==> src/rtl/mod_up_counter_if.sv <==
// Control/status bundle for mod_up_counter; master drives controls, slave is the counter.
interface mod_up_counter_if #(
  parameter int unsigned WIDTH = 4
) ();
  logic             En;
  logic             Load;
  logic [WIDTH-1:0] D;
  logic             Clr_ovf;
  logic [WIDTH-1:0] Q;
  logic             TC;
  logic             Wrap;
  logic             Ovf;

  modport master (
    output En, Load, D, Clr_ovf,
    input  Q, TC, Wrap, Ovf
  );

  modport slave (
    input  En, Load, D, Clr_ovf,
    output Q, TC, Wrap, Ovf
  );
endinterface

==> src/rtl/mod_up_counter.sv <==
// Synchronous modulo-MODULUS up counter with enable, clamped load, cascade TC,
// registered wrap pulse and sticky overflow.
module mod_up_counter #(
  parameter int unsigned WIDTH   = 4,
  parameter int unsigned MODULUS = 16
) (
  input  logic           CLK,
  input  logic           Reset,
  mod_up_counter_if.slave bus
);

  localparam logic [WIDTH:0]   ModW = (WIDTH+1)'(MODULUS);
  localparam logic [WIDTH-1:0] QMax = WIDTH'(MODULUS - 1);

  logic [WIDTH-1:0] q_q, q_d;
  logic             wrap_q, wrap_d;
  logic             ovf_q, ovf_d;
  logic [WIDTH:0]   inc;
  logic [WIDTH:0]   d_ext;

  always_comb begin
    q_d    = q_q;
    wrap_d = 1'b0;
    ovf_d  = ovf_q;
    // Extra bit keeps the MODULUS == 2^WIDTH rollover visible to the compare.
    inc    = {1'b0, q_q} + 1'b1;
    d_ext  = {1'b0, bus.D};

    if (bus.Clr_ovf) begin
      ovf_d = 1'b0;
    end

    if (bus.Load) begin
      q_d = (d_ext < ModW) ? bus.D : QMax;
    end else if (bus.En) begin
      if (inc >= ModW) begin
        q_d    = '0;
        wrap_d = 1'b1;
        ovf_d  = 1'b1;
      end else begin
        q_d = inc[WIDTH-1:0];
      end
    end
  end

  always_ff @(posedge CLK) begin
    if (Reset) begin
      q_q    <= '0;
      wrap_q <= 1'b0;
      ovf_q  <= 1'b0;
    end else begin
      q_q    <= q_d;
      wrap_q <= wrap_d;
      ovf_q  <= ovf_d;
    end
  end

  assign bus.Q    = q_q;
  assign bus.Wrap = wrap_q;
  assign bus.Ovf  = ovf_q;
  assign bus.TC   = (q_q == QMax) && bus.En;

endmodule

==> src/flat_wrapper.sv <==
// flat-port wrapper written by rule: the top's interface ports become plain ports
module mod_up_counter_flat 
#(
  parameter int unsigned WIDTH   = 4,
  parameter int unsigned MODULUS = 16
)
  (CLK, Reset, bus_En, bus_Load, bus_D, bus_Clr_ovf, bus_Q, bus_TC, bus_Wrap, bus_Ovf);
  mod_up_counter_if #(.WIDTH(WIDTH)) bus_i ();
  input  logic CLK;
  input  logic Reset;
  input wire logic [$bits(bus_i.En)-1:0] bus_En;
  input wire logic [$bits(bus_i.Load)-1:0] bus_Load;
  input wire logic [$bits(bus_i.D)-1:0] bus_D;
  input wire logic [$bits(bus_i.Clr_ovf)-1:0] bus_Clr_ovf;
  output wire logic [$bits(bus_i.Q)-1:0] bus_Q;
  output wire logic [$bits(bus_i.TC)-1:0] bus_TC;
  output wire logic [$bits(bus_i.Wrap)-1:0] bus_Wrap;
  output wire logic [$bits(bus_i.Ovf)-1:0] bus_Ovf;
  assign bus_i.En = bus_En;
  assign bus_i.Load = bus_Load;
  assign bus_i.D = bus_D;
  assign bus_i.Clr_ovf = bus_Clr_ovf;
  assign bus_Q = bus_i.Q;
  assign bus_TC = bus_i.TC;
  assign bus_Wrap = bus_i.Wrap;
  assign bus_Ovf = bus_i.Ovf;
  mod_up_counter #(.WIDTH(WIDTH), .MODULUS(MODULUS)) u_core (.CLK(CLK), .Reset(Reset), .bus(bus_i));
endmodule
==> config.mk <==
export PLATFORM = ihp-sg13g2
export DESIGN_NAME = mod_up_counter_flat
export DESIGN_NICKNAME = d
export VERILOG_FILES = /design/src/rtl/mod_up_counter_if.sv /design/src/rtl/mod_up_counter.sv /design/src/flat_wrapper.sv
export SDC_FILE = /design/constraint.sdc
export NUM_CORES = 1
export LEC_CHECK = 0
export BUFFER_PORTS_ARGS = -buffer_cell sg13g2_buf_2
export CAP_MARGIN = 20
export CELL_PAD_IN_SITES_DETAIL_PLACEMENT = 0
export CELL_PAD_IN_SITES_GLOBAL_PLACEMENT = 1
export CORE_AREA = 18 18 81 84
export DETAILED_ROUTE_END_ITERATION = 8
export DIE_AREA = 0 0 99 102
export PLACE_DENSITY_LB_ADDON = 0.1
export SLEW_MARGIN = 10
export SYNTH_ARGS = -nofsm -noshare
export SYNTH_HDL_FRONTEND = slang
export SYNTH_SLANG_ARGS = --single-unit
export TNS_END_PERCENT = 5
==> constraint.sdc <==
create_clock -name CLK -period 0.8 [get_ports CLK]
set_input_delay 0.16 -clock CLK [delete_from_list [all_inputs] [get_ports CLK]]
set_output_delay 0.16 -clock CLK [all_outputs]
set_load 0.01 [all_outputs]
# == After elaboration in Yosys (flattened, before gate mapping) ==
# Cells that the tools add are included.
# totals
reg_bits,6
latch_bits,0
ramBits,0
mem_bits_ro,0
inputBits,9
output_inout_bits,7
word_cells,18
mem_count,0
# op_classes
add_sub_neg,1
n_mul,0
div,0
magnitude_cmp,1
n_eq_ne,1
shift,0
muxes,8
bitwise,1
n_reduce_logical,3
# op_table
op,count
4-bit 2-to-1 mux,3
4-bit by 1-bit adder with 5-bit output (second input constant),1
5-bit greater-or-equal comparator (second input constant),1
1-bit 2-to-1 mux,5
4-bit == test (second input constant),1
3-bit OR reduction,1
2-bit nonzero test,1
1-bit logical AND,1
1-bit inverter,1

# == Logic depth before layout (Yosys ltp) ==
# Gate-level depths: netlist of the first run.
# logic_depth
ltp_word,5
ltp_mapped,3
depth_no_buf,3

# == Worst setup path before layout of the first run ==
# Ideal clock, no wire load.
# synth_path
kind,register to register
from,"register u_core.q_q[0], in the netlist u_core.bus.Q[0]"
to,"register u_core.ovf_q, in the netlist u_core.bus.Ovf"
setup_time_ns,0.122
arrival_ns,0.586
required_time_ns,0.678
slack_ns,0.091
path_stages_with_launch,4
path_buffers,0
period_less_slack_ns,0.709
path_cell_list,dfrbpq_1 > and4_1 > nand3_1 > a21oi_1
# synth_between
elab_chain_len,5
# synth_lines
item,line_no,rtl
"start, declared",mod_up_counter.sv:15,"logic [WIDTH-1:0] q_q, q_d;"
"start signal, assigned",mod_up_counter.sv:52,q_q <= q_d;
4-bit by 1-bit adder with 5-bit output,mod_up_counter.sv:26,"inc = {1'b0, q_q} + 1'b1;"
5-bit greater-or-equal comparator,mod_up_counter.sv:36,if (inc >= ModW) begin
1-bit 2-to-1 mux,mod_up_counter.sv:36,
1-bit 2-to-1 mux,mod_up_counter.sv:35,end else if (bus.En) begin
1-bit 2-to-1 mux,mod_up_counter.sv:33,if (bus.Load) begin
"end signal, assigned",mod_up_counter.sv:54,ovf_q <= ovf_d;
"end, declared",mod_up_counter.sv:17,"logic ovf_q, ovf_d;"
# No other way between the ends.
# A chain may end at the register's enable or synchronous reset.

# == Final worst setup path of the first run ==
# layout_path
from,"register u_core.q_q[0], in the netlist u_core.bus.Q[0]"
to,output port bus_TC
# layout_between
elab_chain_len,2
# layout_lines
item,line_no,rtl
4-bit == test,mod_up_counter.sv:61,assign bus.TC = (q_q == QMax) && bus.En;
1-bit logical AND,mod_up_counter.sv:61,
"end, declared",flat_wrapper.sv:16,output wire logic [$bits(bus_i.TC)-1:0] bus_TC;
# No other way between the ends.

==> flow_summary_export.csv, run 1 <==
group,metric,value,unit
power,netSwitchingPower,0.1066,mW
worst_setup_path,cp.depth,3,
route,metal2_length,696,um
die,num_io_pins,16,
global_route,grt-ovfl-total,0,
cells_and_area,finalNetCount,72,
place,place_hpwl,1049,um
cells_and_area,area_growth,50.52,%
worst_setup_path,r2r-start,"u_core.bus.Q[0]",
worst_hold_path,hp-class,"primary input to flip-flop",
worst_setup_path,crit_fanout,3,
sta,fin_skew,0.001484,ns
worst_setup_path,startpoint,"u_core.bus.Q[0]",
worst_setup_path,r2r_end,"u_core.bus.Ovf",
clock_network,worstSkewPairLatency,0.14,ns
clock_network,numClockSinks,6,
route,dr.pass1.iters,2,
global_route,grt_util_all_layers,1.877,%
cells_and_area,layout-drive-gt1-share,37.70,%
route,viasPerCell,4.410,
worst_setup_path,rrSetupSlack,0.04,ns
place,gp_congestion,0.4691,
cells_and_area,fin_cells,61,
logic_synthesis,syn_avg_cell_area,17.48,sq um
sta,setup_tns,-0.03440,ns
clock_network,cts.htree.levels,1,
clock_network,path_clk_slew,0.04,ns
logic_synthesis,ys_ff_latch,6,
sta,fin_crit,0.8344,ns
logic_synthesis,yosysTopAreaCell,"dfrbpq_1",
route,vias,269,
clock_network,clockBufferDepth,2,
power,power.density,813.9,nW/um^2
die,die_y,102,um
logic_synthesis,synth-seq-area-share,56.06,%
logic_synthesis,synth_area_leaders,"dfrbpq_1 (56%), a21oi_1 (8.7%), xor2_1 (8.3%)",
sta,final-setup-viol-count,1,
power,p_sw_share,16.60,%
cells_and_area,final_util,19.68,%
place,pre_cts_slack,0.04307,ns
global_route,antenna_found_initial,0,
logic_synthesis,netlist_area,524.4,sq um
die,num_tap_cells,0,
logic_synthesis,postSynthCellCount,30,
power,max-vdd-ir-drop,1390,uV
power,power,0.6424,mW
place,dpl.cell_count,53,
power,cellLeakagePower,199.9,nW
global_route,grt_pass1_vias,290,
worst_setup_path,worstRegToRegCells,4,
worst_setup_path,cp.arrival,0.67,ns
die,row_count,17,
worst_setup_path,crit_path_start_kind,"flip-flop",
sta,layout_setup_ws,-0.03440,ns
worst_setup_path,crit_chain,"and4_1 > and2_1 > buf_2",
status,violations,"setup timing",
worst_setup_path,worstPathRequired,0.64,ns
route,routedWlPerCell,20.30,um
status,status,"complete, but fails checks",
die,placeableCoreArea,4010,sq um
power,intPower,0.5355,mW
route,ant_nets,0,
sta,rsz0062_at_grt,"true",
logic_synthesis,yosys_warnings,1,
route,route.metal4.wl,5,um
die,die_w,99,um
global_route,grt_max_degree,9,
sta,fin_crit_sh,104.3,%
sta,fmax,1.198,GHz
clock_network,numCtsBuffers,3,
clock_network,root_buffer,"buf_2",
sta,hold_viol,0,
cells_and_area,antenna_cells,0,
route,drc_errors,0,
sta,max-slew-margin-rel,96.14,%
place,port_buffers,15,
logic_synthesis,yosys.area.top_type_share,56.06,%
route,dr_wl_metal3,537,um
worst_setup_path,max_stage_delay,0.19,ns
global_route,grt_pass1_wl,1850,um
logic_synthesis,ys_types,14,
worst_setup_path,critical-path-slowest-cell,"dfrbpq_2",
cells_and_area,multi_input_area,210.5,sq um
worst_setup_path,crit_type,"flip-flop to output pin",
cells_and_area,regArea,297.6,sq um
power,clkPwrFrac,21.6,%
power,power_frac_comb,11.6,%
die,start_util,13.08,%
clock_network,cts_tree,"built",
power,pwr-share-seq,66.9,%
worst_setup_path,crit_family,"simple AND/OR/NAND/NOR gates",
die,die_area,10100,sq um
worst_setup_path,setup.worst_path.end,"bus_TC",
worst_setup_path,cp_num_buf_inv,1,
route,first_iter_violations,12,
sta,report.final.slew_viol_count,0,
cells_and_area,fill_cells,309,
sta,worst_pin_slew,0.09682,ns
worst_setup_path,endpoint_kind,"output pin",
sta,drv_fanout,0,
job,drv_cap,0,
route,routed_wl,1238,um
## area by class of cell
cell class                 count  share of cell area [%]
inverter                       2                   1.609
clock buffer                   3                   3.448
timing repair buffer          23                   25.06
tie                            6                   5.517
sequential                     6                   37.70
multi-input combinational     21                   26.67
## power groups by stage
stage	combinational [mW]	sequential (mW)	clock, mW
floorplan	0.0242	0.437	0
detailed placement	0.0658	0.434	0
CTS	0.0706	0.430	0.145
finish	0.0744	0.430	0.138
global route	0.0835	0.431	0.157
global placement	0.0673	0.434	0
## cells in the final DEF, fill, tap and decap left out, drive strengths merged
master / synthesis / routed
and4: 1 / 1
and2: 1 / 1
nor2: 1 / 1
xor2: 3 / 3
nand3: 2 / 2
buf: 0 / 26
nand2: 3 / 3
inv: 2 / 2
tiehi: 1 / 6
nand2b: 1 / 1
o21ai: 3 / 3
dfrbpq: 6 / 6
xnor2: 1 / 1
a21oi: 5 / 5
## worst min path at each step
stage | start | slack [ns] | to | depth (start not counted)
2_1_floorplan | Reset | 0.21 | u_core.bus.Ovf | 1
3_3_place_gp | u_core.bus.Ovf | 0.30 | u_core.bus.Ovf | 2
3_5_place_dp | u_core.bus.Ovf | 0.30 | u_core.bus.Ovf | 2
4_1_cts | Reset | 0.15 | u_core.bus.Q[0] | 2
5_1_grt | Reset | 0.16 | u_core.bus.Q[0] | 2
6_report | Reset | 0.15 | u_core.bus.Q[0] | 2
## worst reg2reg max path: stages, from the launching register on
cell and delay, ns:
dfrbpq_2 0.19, and4_1 0.17, buf_1 0.09, nand3_1 0.11, a21oi_1 0.08
## logic make-up (layout without fill, tap and decap cells)
family          Yosys count  count (layout)  share of synthesized area, %
other cells               1               6                         1.384
xor+xnor                  4               4                         11.07
compound gates            8               8                         13.84
flops                     6               6                         56.06
simple gates              9               9                         15.22
buf+inv                   2              28                         2.422
## metal layers
metal	global-route usage, %	vias to the layer above	share of wire (%)
Metal5	0	-	0
Metal4	0	0	0.40
Metal3	3.010	2	43
Metal2	4.654	106	56
Metal1	-	161	-
## repair_timing
item / in CTS / in global routing
resized for setup: 2 / 2
endpoints found under the hold margin: 0 / 0
hold buffers: 0 / 0
endpoints found under the setup margin: 1 / 5
pin swaps: 1 / 2
setup buffers: 3 / 2
## metrics by stage
stage	hold WS [ns]	area, sq um
after floorplan	0.2127	560.7
after global placement	0.2996	718.5
final	0.1542	789.3
after detailed placement	0.2988	718.5
after CTS	0.1549	771.1
after global routing	0.1560	789.3
## synth_stat cells
cell	n
a21oi_1	5
and2_1	1
and4_1	1
dfrbpq_1	6
inv_1	1
inv_2	1
nand2_1	3
nand2b_1	1
nand3_1	2
nor2_1	1
o21ai_1	3
tiehi	1
xnor2_1	1
xor2_1	3
## state kept, by name, indices dropped and copies added (netlist names)
register         cells
u_core.bus.Wrap      1
u_core.bus.Q         4
u_core.bus.Ovf       1
(Power assumes the default switching activity.)
==> run 2: changes to the inputs <==
==> constraint.sdc (replaced) <==
create_clock -name CLK -period 1 [get_ports CLK]
set_input_delay 0.2 -clock CLK [delete_from_list [all_inputs] [get_ports CLK]]
set_output_delay 0.2 -clock CLK [all_outputs]
set_load 0.01 [all_outputs]
==> flow_summary_export.csv, run 2 (synthesis gave the netlist of run 1 again) <==
group,metric,value,unit
die,num_tap_cells,0,
cells_and_area,fill_cells,313,
global_route,grt-ovfl-total,0,
die,num_io_pins,16,
die,die_y,102,um
sta,hold_viol,0,
sta,fin_crit_sh,92.94,%
sta,fin_skew,0.002271,ns
sta,final-setup-viol-count,0,
worst_setup_path,crit_fanout,4,
place,place_hpwl,1031,um
route,route.metal4.wl,0,um
cells_and_area,antenna_cells,0,
worst_setup_path,rrSetupSlack,0.28,ns
global_route,grt_max_degree,9,
sta,drv_fanout,0,
power,max-vdd-ir-drop,4811,uV
worst_setup_path,cp.arrival,0.73,ns
cells_and_area,multi_input_area,212.3,sq um
clock_network,cts.htree.levels,1,
worst_setup_path,endpoint_kind,"output pin",
sta,report.final.slew_viol_count,0,
power,power,0.5099,mW
job,drv_cap,0,
sta,setup_tns,0,ns
cells_and_area,largest_register_ff_count,4,
route,vias,247,
power,power.density,692.2,nW/um^2
cells_and_area,fin_cells,54,
cells_and_area,fin_area,736.6,sq um
worst_setup_path,worstPathRequired,0.80,ns
route,viasPerCell,4.574,
sta,fin_crit,0.9294,ns
power,cellLeakagePower,203.0,nW
die,die_area,10100,sq um
cells_and_area,finalNetCount,65,
route,routed_wl,1221,um
clock_network,clockBufferDepth,2,
route,ant_nets,0,
clock_network,root_buffer,"buf_2",
worst_setup_path,crit_type,"flip-flop to output pin",
status,status,"finished clean",
die,placeableCoreArea,4010,sq um
place,post_dp_cell_area,704.0,sq um
sta,worst_pin_slew,0.09202,ns
sta,rsz0062_at_grt,"false",
route,routedWlPerCell,22.61,um
clock_network,numClockSinks,6,
clock_network,path_clk_slew,0.04,ns
clock_network,cts_tree,"built",
route,drc_errors,0,
place,dpl.cell_count,51,
cells_and_area,layout-drive-gt1-share,40.74,%
clock_network,numCtsBuffers,3,
place,gp_congestion,0.4725,
sta,hold_ws,0.1981,ns
die,row_count,17,
route,dr_wl_metal3,566,um
place,port_buffers,15,
clock_network,worstSkewPairLatency,0.14,ns
worst_hold_path,hp-class,"primary input to flip-flop",
global_route,grt_pass1_wl,1879,um
global_route,grt_util_all_layers,1.961,%
global_route,antenna_found_initial,0,
sta,fmax,1.076,GHz
cells_and_area,final_common_cell,"buf_2",
route,first_iter_violations,7,
cells_and_area,regArea,297.6,sq um
cells_and_area,area_growth,40.48,%
cells_and_area,final_cell_mix,"buf_2 (18), tiehi (6), a21oi_1 (5)",
worst_setup_path,crit_path_start_kind,"flip-flop",
die,die_w,99,um
sta,max-slew-margin-rel,96.33,%
route,dr.pass1.iters,3,
route,metal2_length,654,um
clock_network,post-cts-setup-buffer-count,0,
global_route,grt_pass1_vias,284,
die,start_util,13.08,%
## run 2: changes by cell type in the layout (fill, tap and decap cells not counted), sizes merged
| cell | change |
|---|---|
| buf | -7 |
## run 2: through the flow
stage	setup slack (ns)	utilization, %
finish	0.07062	18.37
global route	0.01102	18.37
CTS	0.02322	18.24
detailed placement	0.1332	17.56
global placement	0.1335	17.56
floorplan	0.2700	-
## run 2: final timing paths
kind | start | endpoint | cells past startpoint
max reg2reg | u_core.bus.Q[1] | u_core.bus.Ovf | 3
min | Reset | u_core.bus.Ovf | 2
min reg2reg | u_core.bus.Ovf | u_core.bus.Ovf | 2
max | u_core.bus.Q[1] | bus_TC | 3
## run 2: cell type report
type | instances | area share [%]
multi-input combinational | 21 | 28.82
inverter | 2 | 1.724
sequential | 6 | 40.39
tie | 6 | 5.911
clock buffer | 3 | 3.695
timing repair buffer | 16 | 19.46
## run 2: timing repair
| action | in CTS | in global routing |
|---|---|---|
| endpoints found under the setup margin | 0 | 1 |
| resized for setup | 0 | 3 |
| hold buffers | 0 | 0 |
## run 2: power by group
group	total, mW	internal (mW)	switching, mW
registers	0.345	0.339	0.00625
clock network	0.116	0.0590	0.0565
logic	0.0491	0.0245	0.0246
total	0.510	0.422	0.0873
## run 2: layer usage
metal | GRT usage, % | up-vias | part of all wire, %
Metal5 | 0 | - | 0
Metal4 | 0 | 0 | 0
Metal3 | 3.196 | 0 | 46
Metal2 | 4.795 | 100 | 54
Metal1 | - | 147 | -
## run 2: worst max-delay path: stages (launching register included)
cell	delay, ns
dfrbpq_2	0.20
and4_2	0.21
and2_1	0.10
buf_2	0.08
